--- src/rtl/noc_packet_injector.sv ---
// rtl/noc_packet_injector.sv - PE byte stream to 39-bit torus packets, 2-deep buffer, 4-phase req/ack injection
module noc_packet_injector #(
    parameter int         WIDTH   = 39,
    parameter logic [3:0] X_LOCAL = 4'd0,
    parameter logic [3:0] Y_LOCAL = 4'd0,
    parameter logic [3:0] X_MAX   = 4'd2,
    parameter logic [3:0] Y_MAX   = 4'd4
) (
    input  logic             clk,
    input  logic             rst_n,
    input  logic             in_valid,
    output logic             in_ready,
    input  logic [7:0]       in_data,
    input  logic             in_last,
    input  logic [3:0]       dst_x,
    input  logic [3:0]       dst_y,
    input  logic [1:0]       pkt_type,
    output logic             out_req,
    output logic [WIDTH-1:0] out_data,
    input  logic             out_ack,
    output logic             err_pulse,
    output logic [1:0]       err_code,
    output logic             busy
);

    typedef enum logic [1:0] {A0, A1, A2} asm_state_e;
    typedef enum logic [1:0] {T_IDLE, T_REQ, T_REL} tx_state_e;

    asm_state_e       asm_q, asm_d;
    tx_state_e        tx_q, tx_d;
    logic [9:0]       hdr_q, hdr_d;
    logic [23:0]      pay_q, pay_d;
    logic [1:0]       code_q, code_d;
    logic [4:0]       seq_q, seq_d;
    logic             err_pend_q, err_pend_d;
    logic [1:0]       err_pend_code_q, err_pend_code_d;
    logic             err_pulse_q, err_pulse_d;
    logic [1:0]       err_code_q, err_code_d;
    logic [WIDTH-1:0] fifo_q [2];
    logic [WIDTH-1:0] fifo_d [2];
    logic             wr_ptr_q, wr_ptr_d, rd_ptr_q, rd_ptr_d;
    logic [1:0]       count_q, count_d;
    logic             req_q, req_d;
    logic [WIDTH-1:0] data_q, data_d;
    logic             ack_meta_q, ack_s_q;

    logic             accept, complete, push, pop;
    logic [1:0]       calc_code, cur_code;
    logic [WIDTH-1:0] pkt;

    assign in_ready  = (count_q < 2'd2);
    assign accept    = in_valid && in_ready;
    assign out_req   = req_q;
    assign out_data  = data_q;
    assign err_pulse = err_pulse_q;
    assign err_code  = err_code_q;
    assign busy      = (asm_q != A0) || (count_q != 2'd0) || (tx_q != T_IDLE);

    assign calc_code = ((dst_x > X_MAX) || (dst_y > Y_MAX))         ? 2'b01 :
                       ((dst_x == X_LOCAL) && (dst_y == Y_LOCAL))   ? 2'b10 : 2'b00;
    // The drop decision for a packet is made on its first byte, even when that byte also completes it.
    assign cur_code  = (asm_q == A0) ? calc_code : code_q;

    always_comb begin
        asm_d           = asm_q;
        hdr_d           = hdr_q;
        pay_d           = pay_q;
        code_d          = code_q;
        seq_d           = seq_q;
        err_pend_d      = 1'b0;
        err_pend_code_d = err_pend_code_q;
        err_pulse_d     = err_pend_q;
        err_code_d      = err_pend_q ? err_pend_code_q : err_code_q;
        complete        = 1'b0;
        push            = 1'b0;
        if (accept) begin
            case (asm_q)
                A0: begin
                    hdr_d  = {pkt_type, dst_x, dst_y};
                    pay_d  = {in_data, 16'h0000};
                    code_d = calc_code;
                    asm_d  = in_last ? A0 : A1;
                end
                A1: begin
                    pay_d[15:8] = in_data;
                    asm_d       = in_last ? A0 : A2;
                end
                default: begin
                    pay_d[7:0] = in_data;
                    asm_d      = A0;
                end
            endcase
            complete = in_last || (asm_q == A2);
        end
        pkt = {hdr_d, seq_q, pay_d};
        if (complete) begin
            if (cur_code != 2'b00) begin
                err_pend_d      = 1'b1;
                err_pend_code_d = cur_code;
            end else begin
                push  = 1'b1;
                seq_d = seq_q + 5'd1;
            end
        end
    end

    always_comb begin
        tx_d   = tx_q;
        req_d  = req_q;
        data_d = data_q;
        pop    = 1'b0;
        case (tx_q)
            T_IDLE: begin
                if ((count_q != 2'd0) && !ack_s_q) begin
                    data_d = fifo_q[rd_ptr_q];
                    pop    = 1'b1;
                    req_d  = 1'b1;
                    tx_d   = T_REQ;
                end
            end
            T_REQ: begin
                if (ack_s_q) begin
                    req_d = 1'b0;
                    tx_d  = T_REL;
                end
            end
            T_REL: begin
                if (!ack_s_q) tx_d = T_IDLE;
            end
            default: tx_d = T_IDLE;
        endcase
    end

    always_comb begin
        fifo_d   = fifo_q;
        wr_ptr_d = wr_ptr_q;
        rd_ptr_d = rd_ptr_q;
        count_d  = count_q;
        if (push) begin
            fifo_d[wr_ptr_q] = pkt;
            wr_ptr_d         = ~wr_ptr_q;
        end
        if (pop) rd_ptr_d = ~rd_ptr_q;
        case ({push, pop})
            2'b10:   count_d = count_q + 2'd1;
            2'b01:   count_d = count_q - 2'd1;
            default: count_d = count_q;
        endcase
    end

    always_ff @(posedge clk or negedge rst_n) begin
        if (!rst_n) begin
            asm_q           <= A0;
            tx_q            <= T_IDLE;
            hdr_q           <= '0;
            pay_q           <= '0;
            code_q          <= '0;
            seq_q           <= '0;
            err_pend_q      <= 1'b0;
            err_pend_code_q <= '0;
            err_pulse_q     <= 1'b0;
            err_code_q      <= '0;
            fifo_q[0]       <= '0;
            fifo_q[1]       <= '0;
            wr_ptr_q        <= 1'b0;
            rd_ptr_q        <= 1'b0;
            count_q         <= '0;
            req_q           <= 1'b0;
            data_q          <= '0;
            ack_meta_q      <= 1'b0;
            ack_s_q         <= 1'b0;
        end else begin
            asm_q           <= asm_d;
            tx_q            <= tx_d;
            hdr_q           <= hdr_d;
            pay_q           <= pay_d;
            code_q          <= code_d;
            seq_q           <= seq_d;
            err_pend_q      <= err_pend_d;
            err_pend_code_q <= err_pend_code_d;
            err_pulse_q     <= err_pulse_d;
            err_code_q      <= err_code_d;
            fifo_q          <= fifo_d;
            wr_ptr_q        <= wr_ptr_d;
            rd_ptr_q        <= rd_ptr_d;
            count_q         <= count_d;
            req_q           <= req_d;
            data_q          <= data_d;
            ack_meta_q      <= out_ack;
            ack_s_q         <= ack_meta_q;
        end
    end

endmodule

--- config.mk ---
export PLATFORM = asap7
export DESIGN_NAME = noc_packet_injector
export DESIGN_NICKNAME = d
export VERILOG_FILES = /design/src/rtl/noc_packet_injector.sv
export SDC_FILE = /design/constraint.sdc
export NUM_CORES = 1
export LEC_CHECK = 0
export BUFFER_PORTS_ARGS = -buffer_cell BUFx2_ASAP7_75t_R
export CAP_MARGIN = 30
export CORE_MARGIN = 2
export CORE_UTILIZATION = 55
export CORNER = TC
export DETAILED_ROUTE_END_ITERATION = 6
export PLACE_DENSITY = 0.84
export SLEW_MARGIN = 20
export SYNTH_ARGS = -nofsm -noshare
export SYNTH_HDL_FRONTEND = slang
export SYNTH_SLANG_ARGS = --single-unit
--- constraint.sdc ---
# times in ps, capacitances in fF
create_clock -name clk -period 340 [get_ports clk]
set_input_delay 51 -clock clk [delete_from_list [all_inputs] [get_ports clk]]
set_output_delay 51 -clock clk [all_outputs]
set_load 5 [all_outputs]
==> flow_metrics.py, run 1 <==
metrics = {
    "global_route": {
        "m2_usage_pct": 18.2,
        "grt_use_total_pct": 7.68,
        "use_m4_pct": 2.84,
        "grt_pass1_wl_um": 3650,
        "grt.busiest_layer": "M2",
        "grt_max_degree": 68,
        "grt_overflow": 0,
        "grt_pass1_vias": 7022,
        "use_m3_pct": 15.2,
    },
    "layout": {
        "drive_gt1_share_pct": 26.1,
        "fill_cells": 1051,
        "final_cell_mix": "175 x DFFASRHQNx1, 175 x TIEHIx1, 118 x INVx1, 81 x BUFx2, 65 x AOI21x1",
        "final_nets": 1052,
        "fin_area_um2": 141,
        "synthToLayoutAreaGrowth_pct": 15.2,
        "antenna-diode-count": 0,
    },
    "drt": {
        "final_antenna_net_count": 0,
        "wl_um": 2260,
        "via_count": 7899,
        "first_pass_iters": 3,
        "drcViolationCount": 0,
        "dr.first_iter.drc_count": 218,
        "viasPerCell": 6.87,
        "wire_per_inst_um": 1.96,
    },
    "power": {
        "pwr-share-comb_pct": 42.2,
        "intPower_w": 0.00169,
        "clock_power_share_pct": 16.9,
        "p_total_w": 0.00277,
        "p_per_area_mw_per_mm2": 19700,
        "p_leak_nw": 102,
        "seqPwrFrac_pct": 41.0,
        "irDropWorstVdd_uv": 5720,
        "switchingPower_w": 0.00108,
        "switching_share_pct": 38.9,
    },
    "placement": {
        "io_buffers": 67,
        "placed_area_um2": 135,
        "dp_hpwl_um": 1630,
        "finalWeightedCongestion": 0.570,
    },
    "worst_setup_path": {
        "rr_worst_depth": 6,
        "cp.required_ps": 416,
        "arrival_ps": 404,
        "reg2reg_to": "fifo_q[4]",
        "start_kind": "flop",
        "rrSetupSlack_ps": 12,
        "reg2reg_from": "asm_q[0]",
        "crit_fanout": 58,
        "path_class": "flop to flop",
        "worstSetupEndpointType": "flop",
    },
    "clocking": {
        "tritoncts": "built",
        "cts.sinks": 175,
        "htree_levels": 4,
        "clk-insertion-delay-late_ps": 85,
        "clkTransAtPathRegs_ps": 17,
        "cts-root-buf": "BUFx4",
        "clock_path_buffers": 2,
        "cts_buffers": 17,
        "post-cts-setup-buffers": 0,
    },
    "floorplan": {
        "die_h_um": 18.9,
        "die-area_um2": 357,
        "num_rows": 54,
        "core-area_um2": 216,
        "num_io_pins": 68,
        "dieWidth_um": 18.9,
        "start_util_pct": 56.6,
    },
    "yosys": {
        "synth_flop_cell": "DFFASRHQNx1",
        "synthCells": 791,
        "synth_seq_area_share_pct": 54.4,
        "ys_warn_count": 1,
        "syn_area_um2": 122,
        "ys_ff_latch": 175,
        "async_flop_share_pct": 100,
        "ys_types": 33,
        "synth.avg_cell_area_um2": 0.154,
    },
    "hold_path": {
        "min_path_type": "primary input to async pin",
    },
    "run": {
        "maxCapViolCount": 0,
    },
    "timing": {
        "drv_slew": 0,
        "slew_headroom_pct": 55.0,
        "hold_viol": 0,
        "max_freq_ghz": 3.05,
        "setup_tns_ps": 0,
        "period_needed_ps": 328,
        "worst_pin_slew_ps": 144,
        "timing.final.crit_share_pct": 96.4,
        "fin_skew_ps": 5.56,
        "setup_viol": 0,
        "rsz0062_at_grt": "false",
    },
    "status": {
        "status": "complete, no violations",
    },
}
## critical path, cell delays in order, from the launching register on
cell         delay (ps)
DFFASRHQNx1          72
BUFx3                39
AO21x1               36
AND3x2               48
BUFx10               36
AND4x1               45
AOI21x1              11
## worst max-delay path by stage
stage,start,end,slack [ps],depth (start not counted)
6_report,asm_q[0],fifo_q[4],12,6
5_1_grt,asm_q[0],fifo_q[4],8,6
4_1_cts,asm_q[1],busy,19,4
3_5_place_dp,dst_y[0],fifo_q[4],26,7
3_3_place_gp,dst_y[0],fifo_q[4],33,7
2_1_floorplan,count_q[1],out_data[0],42,8
## layout make-up
type / instances / area, um^2 / area share, %
Tie cell: 175 / 7.65 / 5.45
Tap cell: 108 / 3.15 / 2.24
Inverter: 118 / 5.16 / 3.67
Clock buffer: 19 / 3.65 / 2.59
Clock inverter: 12 / 1.25 / 0.892
Multi-Input combinational cell: 439 / 44.8 / 31.9
Sequential cell: 175 / 66.3 / 47.2
Timing Repair Buffer: 103 / 8.51 / 6.06
## layer usage
layer	wire, um	vias up
M7	0	-
M6	0	0
M5	37	0
M4	287	50
M3	1110	535
M2	814	4389
M1	-	2925
## timing repair
action                    4_1_cts  5_1_grt
gates resized for setup         0        0
hold buffers                   14        0
hold endpoints to repair       75        0
## cells in the mapped netlist, drive strengths merged, types with 4 or more instances
cell / number / area (um^2)
AND2: 58 / 5.07
NAND2: 50 / 4.43
AND4: 63 / 6.43
XOR2: 5 / 0.831
OA21: 64 / 6.53
AOI22: 9 / 1.31
AND3: 5 / 0.685
OR3: 14 / 1.24
INV: 118 / 5.16
AO21: 57 / 4.99
OR4: 19 / 1.94
AOI21: 65 / 7.58
XNOR2: 4 / 0.642
OAI21: 13 / 1.52
DFFASRHQN: 175 / 66.3
BUF: 58 / 5.64
## stage by stage
| step | cells | hold WS (ps) | utilization [%] | setup WS (ps) |
|---|---|---|---|---|
| 2_1_floorplan | 965 | 29.8 | - | 41.8 |
| 3_3_place_gp | 1104 | 47.1 | 62.4 | 33.0 |
| 3_5_place_dp | 1104 | 48.0 | 62.4 | 26.4 |
| 4_1_cts | 1149 | 2.07 | 65.2 | 19.1 |
| 5_1_grt | 1149 | 0.524 | 65.2 | 8.42 |
| 6_report | 1149 | 1.15 | 65.2 | 12.1 |
## flip-flops by register name (all words and copies together) (netlist names)
name	count
ack_s_q	1
err_pulse	1
tx_q	2
ack_meta_q	1
asm_q	2
fifo_q	78
out_req	1
hdr_q	10
seq_q	5
err_code	2
code_q	2
wr_ptr_q	1
pay_q	24
count_q	2
err_pend_q	1
rd_ptr_q	1
err_pend_code_q	2
out_data	39
## cell families after synthesis
kind of cell	synth area share (%)
xor gates and xnor gates	1.21
and+or+nand+nor	17.0
AOI/OAI and AO/OA	18.6
other	0.0358
buffers and inverters	8.85
DFF	54.4
## power by group through the flow
stage                     clock network, W  logic [W]  registers, W
final                             0.000469    0.00117       0.00114
after global routing              0.000490    0.00122       0.00115
after CTS                         0.000472    0.00117       0.00114
after detailed placement                 0    0.00117       0.00115
after global placement                   0    0.00115       0.00115
after floorplan                          0    0.00101       0.00113
Power figures use the tool's default switching activity.
==> run 2, diff against run 1 <==
--- a/config.mk
+++ b/config.mk
@@ -12,6 +12,7 @@
 export CORNER = TC
 export DETAILED_ROUTE_END_ITERATION = 6
 export PLACE_DENSITY = 0.84
+export SETUP_SLACK_MARGIN = 15.0
 export SLEW_MARGIN = 20
 export SYNTH_ARGS = -nofsm -noshare
 export SYNTH_HDL_FRONTEND = slang
==> run 2 against run 1 <==
  * Hold slack worse by 0.11 ps
  * Largest power group unchanged
  * Highest routed layer unchanged
  * Die area stayed put
  * Combinational power barely moved
==> flow_metrics.py, run 2 (synthesis gave the netlist of run 1 again) <==
metrics = {
    "status": {
        "status": "complete, no violations",
    },
    "worst_setup_path": {
        "crit_fanout": 58,
        "start_kind": "flop",
        "cpMaxStageDelayCell": "DFFASRHQNx1",
        "cp_top_family": "simple AND/OR/NAND/NOR gates",
        "cp_cell_sequence": "BUFx4f > AO21x1 > AND3x4 > BUFx10 > AND4x1 > AOI21x1",
        "arrival_ps": 387,
        "worstSetupEndpointType": "flop",
        "cp.required_ps": 401,
        "worst-path-buf-inv": 2,
        "path_class": "flop to flop",
        "slowest_delay_ps": 76,
    },
    "timing": {
        "fin_skew_ps": 5.48,
        "hold_viol": 0,
        "timing.final.crit_share_pct": 95.9,
        "setup_tns_ps": 0,
        "max_freq_ghz": 3.07,
        "drv_slew": 0,
        "rsz0062_at_grt": "false",
        "slew_headroom_pct": 54.4,
        "setup_viol": 0,
        "worst_slack_ps": 14.1,
        "fin_hold_ws_ps": 1.05,
        "worst_pin_slew_ps": 146,
        "period_needed_ps": 326,
    },
    "hold_path": {
        "min_path_type": "primary input to async pin",
    },
    "power": {
        "irDropWorstVdd_uv": 5720,
        "p_total_w": 0.00278,
        "p_leak_nw": 102,
        "p_per_area_mw_per_mm2": 19700,
    },
    "floorplan": {
        "die_h_um": 18.9,
        "num_io_pins": 68,
        "die-area_um2": 357,
        "start_util_pct": 56.6,
        "core-area_um2": 216,
        "num_rows": 54,
        "dieWidth_um": 18.9,
    },
    "placement": {
        "placed_area_um2": 135,
        "io_buffers": 67,
        "dp_hpwl_um": 1630,
        "place_ws_ps": 26.4,
        "finalWeightedCongestion": 0.570,
    },
    "layout": {
        "fin_area_um2": 141,
        "final_cell_mix": "175 x DFFASRHQNx1, 175 x TIEHIx1, 118 x INVx1, 80 x BUFx2, 65 x AOI21x1",
        "final_nets": 1052,
        "drive_gt1_share_pct": 26.1,
        "synthToLayoutAreaGrowth_pct": 15.3,
        "largest_reg_flops": 78,
        "top_register": "fifo_q",
        "antenna-diode-count": 0,
    },
    "global_route": {
        "grt_overflow": 0,
        "grt_use_total_pct": 7.68,
        "grt_max_degree": 68,
        "grt_pass1_wl_um": 3650,
        "grt_pass1_vias": 7022,
    },
    "clocking": {
        "htree_levels": 4,
        "clock_path_buffers": 2,
        "cts_buffers": 17,
        "clkTransAtPathRegs_ps": 17,
        "cts.sinks": 175,
        "tritoncts": "built",
        "clk-insertion-delay-late_ps": 86,
        "post-cts-setup-buffers": 0,
        "cts-root-buf": "BUFx4",
    },
    "run": {
        "maxCapViolCount": 0,
    },
    "drt": {
        "via_count": 7883,
        "wire_per_inst_um": 1.96,
        "final_antenna_net_count": 0,
        "dr.first_iter.drc_count": 209,
        "first_pass_iters": 4,
        "drcViolationCount": 0,
        "wl_um": 2250,
        "viasPerCell": 6.86,
    },
}
==> run 2: cell types whose count changed in the layout (fill, tap and decap cells not counted) <==
cell	change
AND3x4	+1
BUFx3	-1
BUFx2	-1
BUFx4f	+2
AND3x2	-1
==> run 2: power breakdown <==
part	switching (W)	total [W]	internal, W
logic	0.000701	0.00117	0.000472
registers	0.000148	0.00114	0.000988
clock network	0.000231	0.000469	0.000237
==> run 2: path summary, 6_finish.rpt <==
| check | slack [ps] | to | cells after the start | start |
|---|---|---|---|---|
| max | 14 | fifo_q[45] | 6 | asm_q[0] |
| min | 1 | out_data[27] | 2 | rst_n |
| max reg2reg | 14 | fifo_q[45] | 6 | asm_q[0] |
| min reg2reg | 47 | ack_s_q | 1 | ack_meta_q |
| max in group asynchronous | 225 | fifo_q[51] | 3 | rst_n |
| min in group clk | 7 | hdr_q[8] | 4 | pkt_type[0] |
==> run 2: area by class of cell <==
class / count / area, um^2
fillers: 1048 / 75.0
flip-flops and latches: 175 / 66.3
multi-input cells: 439 / 45.0
repair buffers: 103 / 8.59
tie cells: 175 / 7.65
inverters: 118 / 5.16
clock buffers: 19 / 3.65
well taps: 108 / 3.15
clock inverters: 12 / 1.25
==> run 2: through the flow <==
step	cells	util (%)
after CTS	1149	65.2
after global placement	1104	62.4
final	1149	65.2
after detailed placement	1104	62.4
after global routing	1149	65.2
after floorplan	965	-
==> run 2: worst reg2reg max path: cells and delay by family, from the launching register on <==
| kind | cells | stage delay, ps |
|---|---|---|
| buf+inv | 2 | 69 |
| simple gates | 2 | 109 |
| flops | 1 | 76 |
| compound gates | 2 | 50 |
==> run 2: routing by layer <==
metal | wire [um] | vias up | GRT usage [%]
M1 | - | 2924 | -
M2 | 810 | 4374 | 18.2
M3 | 1120 | 536 | 15.2
M4 | 281 | 49 | 2.84
M5 | 37 | 0 | 1.42
M6 | 0 | 0 | 0
M7 | 0 | - | 0
==> run 2: repair_timing <==
item                                   CTS  global route
resized for setup                        0             4
hold buffers                            14             0
setup endpoints to repair                0            37
endpoints found under the hold margin   75             0
==> run 3, diff against run 2 <==
--- a/config.mk
+++ b/config.mk
@@ -5,6 +5,7 @@
 export SDC_FILE = /design/constraint.sdc
 export NUM_CORES = 1
 export LEC_CHECK = 0
+export ABC_AREA = 1
 export BUFFER_PORTS_ARGS = -buffer_cell BUFx2_ASAP7_75t_R
 export CAP_MARGIN = 30
 export CORE_MARGIN = 2
==> run 3 against run 2 <==
  * Combinational power rose by 20%
  * Cell count grew 3.6%
  * Clock-buffer cell count did not move
  * Flip-flop and latch count stayed put
  * Via count up 0.66%
  * Non-clock buffer count increased by 17
  * Critical endpoint is now fifo_q[24]
  * Highest routed layer unchanged
==> flow_metrics.py, run 3 <==
metrics = {
    "drt": {
        "wl_um": 2240,
        "via_count": 7935,
        "viasPerCell": 6.67,
        "wire_per_inst_um": 1.88,
        "final_antenna_net_count": 0,
        "drcViolationCount": 0,
        "dr.first_iter.drc_count": 204,
        "first_pass_iters": 4,
    },
    "placement": {
        "io_buffers": 67,
        "dp_hpwl_um": 1560,
        "finalWeightedCongestion": 0.597,
    },
    "clocking": {
        "clock_path_buffers": 2,
        "tritoncts": "built",
        "cts_buffers": 17,
        "clk-insertion-delay-late_ps": 85,
        "clkTransAtPathRegs_ps": 17,
        "htree_levels": 4,
        "cts.sinks": 175,
        "cts-root-buf": "BUFx4",
    },
    "layout": {
        "top_register": "fifo_q",
        "final_cell_mix": "175 x DFFASRHQNx1, 175 x TIEHIx1, 165 x INVx1, 98 x AO21x1, 88 x NAND2x1",
        "largest_reg_flops": 78,
        "synthToLayoutAreaGrowth_pct": 17.5,
        "final_nets": 1092,
        "fill_cells": 1061,
        "drive_gt1_share_pct": 21.5,
        "antenna-diode-count": 0,
    },
    "yosys": {
        "ys_warn_count": 1,
        "syn_area_um2": 121,
        "synth_xor_area_share_pct": 0.926,
        "synth_flop_cell": "DFFASRHQNx1",
        "synth.avg_cell_area_um2": 0.149,
        "yosysTopAreaCellShare_pct": 54.7,
        "async_flop_share_pct": 100,
        "yosysTopAreaCell": "DFFASRHQNx1",
        "ys_ff_latch": 175,
        "synth_comb_area_leader": "compound AO/OA/AOI/OAI gates",
        "yosysMostFrequentCell": "DFFASRHQNx1",
        "synthSimpleGateAreaFrac_pct": 10.9,
        "synthCells": 815,
        "synth_compound_area_share_pct": 23.4,
        "ys_types": 30,
        "synthTopCellsByCount": "175 x DFFASRHQNx1, 167 x INVx1, 98 x AO21x1, 88 x NAND2x1, 85 x OAI21x1",
        "synth_seq_area_share_pct": 54.7,
        "synthAdderAreaFrac_pct": 0,
        "synthTopCellsByArea": "DFFASRHQNx1 55%, OAI21x1 8.2%, AO21x1 7.1%",
    },
    "worst_setup_path": {
        "crit_top_cell": "NAND2x2",
        "cp_cell_sequence": "BUFx3 > INVx1 > AO21x1 > AND2x2 > NAND2x2 > NOR2x2 > NAND2x2 > BUFx16f > NAND2x1 > OAI21x1",
        "crit_fanout": 36,
        "worstSetupEndpointType": "flop",
        "worst-path-buf-inv": 3,
        "start_kind": "flop",
        "cpMaxStageDelayCell": "DFFASRHQNx1",
        "arrival_ps": 387,
        "cp.required_ps": 402,
        "cp_top_family": "simple AND/OR/NAND/NOR gates",
        "path_class": "flop to flop",
        "slowest_delay_ps": 69,
    },
    "timing": {
        "setup_tns_ps": 0,
        "hold_viol": 0,
        "period_needed_ps": 325,
        "rsz0062_at_grt": "true",
        "timing.final.crit_share_pct": 95.5,
        "setup_viol": 0,
        "worst_pin_slew_ps": 158,
        "drv_slew": 0,
        "fin_skew_ps": 5.56,
        "slew_headroom_pct": 50.6,
        "max_freq_ghz": 3.08,
        "fin_hold_ws_ps": 3.41,
    },
    "power": {
        "irDropWorstVdd_uv": 6130,
        "p_per_area_mw_per_mm2": 21100,
        "p_leak_nw": 90.1,
    },
    "global_route": {
        "grt_pass1_vias": 7140,
        "grt_use_total_pct": 7.56,
        "grt_max_degree": 72,
        "grt_pass1_wl_um": 3580,
        "grt_overflow": 0,
    },
    "hold_path": {
        "min_path_type": "primary input to flop",
    },
    "floorplan": {
        "die-area_um2": 355,
        "dieWidth_um": 18.9,
        "start_util_pct": 56.2,
        "num_rows": 54,
        "core-area_um2": 216,
        "die_h_um": 18.9,
        "num_io_pins": 68,
    },
    "status": {
        "status": "complete, no violations",
    },
    "run": {
        "maxCapViolCount": 0,
    },
}
run 3: cell types whose count changed after synthesis, sizes merged, moves of 13 or more:
cell,previous run,this run
AND2,58,5
AND4,63,0
AO21,57,98
AOI21,65,6
INV,118,169
NAND2,50,93
NOR2,2,23
OA21,64,10
OA211,0,39
OAI21,13,85
OR3,14,1
OR4,19,1
run 3: where the power goes:
part	switching (W)	internal (W)
registers	0.000139	0.000976
logic	0.000846	0.000553
clock network	0.000248	0.000243
run 3: layout make-up:
cell class,instances,area [um^2],share of cell area (%)
clock buffer,19,3.65,2.56
tap,108,3.15,2.21
sequential,175,66.3,46.5
tie,175,7.65,5.37
multi-input combinational,411,42.7,30.0
timing repair buffer,120,10.3,7.21
clock inverter,13,1.30,0.910
inverter,169,7.45,5.23
run 3: repair_timing:
item,in CTS,in global routing
hold endpoints to repair,74,8
setup buffers,3,8
gates resized for setup,4,9
hold buffers,12,1
pin swaps,1,6
gates cloned,0,0
endpoints found under the setup margin,66,59
run 3: through the flow:
stage / setup WS, ps / total power [W] / area [um^2] / cells / util (%)
2_1_floorplan: 15.9 / 0.00228 / 129 / 989 / -
3_3_place_gp: 8.83 / 0.00246 / 135 / 1134 / 62.6
3_5_place_dp: 1.77 / 0.00249 / 135 / 1134 / 62.6
4_1_cts: 16.5 / 0.00299 / 141 / 1181 / 65.6
5_1_grt: 13.4 / 0.00311 / 143 / 1190 / 66.1
6_report: 15.4 / 0.00301 / 143 / 1190 / 66.1
run 3: worst min-delay path, delay by kind of cell:
kind	cells	cell delay [ps]
simple gates	1	12
compound gates	1	22
buf+inv	1	17
run 3: worst paths after layout:
| kind | slack (ps) | depth (start not counted) | start | to |
|---|---|---|---|---|
| worst max-delay path | 15 | 10 | asm_q[1] | fifo_q[24] |
| worst min-delay path | 3 | 3 | in_last | asm_q[0] |
| worst max register to register | 15 | 10 | asm_q[1] | fifo_q[24] |
| worst min register to register | 47 | 1 | ack_meta_q | ack_s_q |
| max in group asynchronous | 216 | 4 | rst_n | fifo_q[64] |
| min in group asynchronous | 16 | 3 | rst_n | out_data[6] |
run 3: logic make-up after synthesis:
group / after synthesis
AOI/OAI and AO/OA: 265
buffers and inverters: 228
DFF: 175
and+or+nand+nor: 139
xor gates and xnor gates: 7
other: 1
run 3: routing by layer:
metal	share of wire, %	wire, um	global-route usage [%]
M3	51	1150	15.4
M4	11	244	1.94
M7	0	0	0
M6	0	0	0
M2	35	781	17.6
M5	2.8	63	2.06
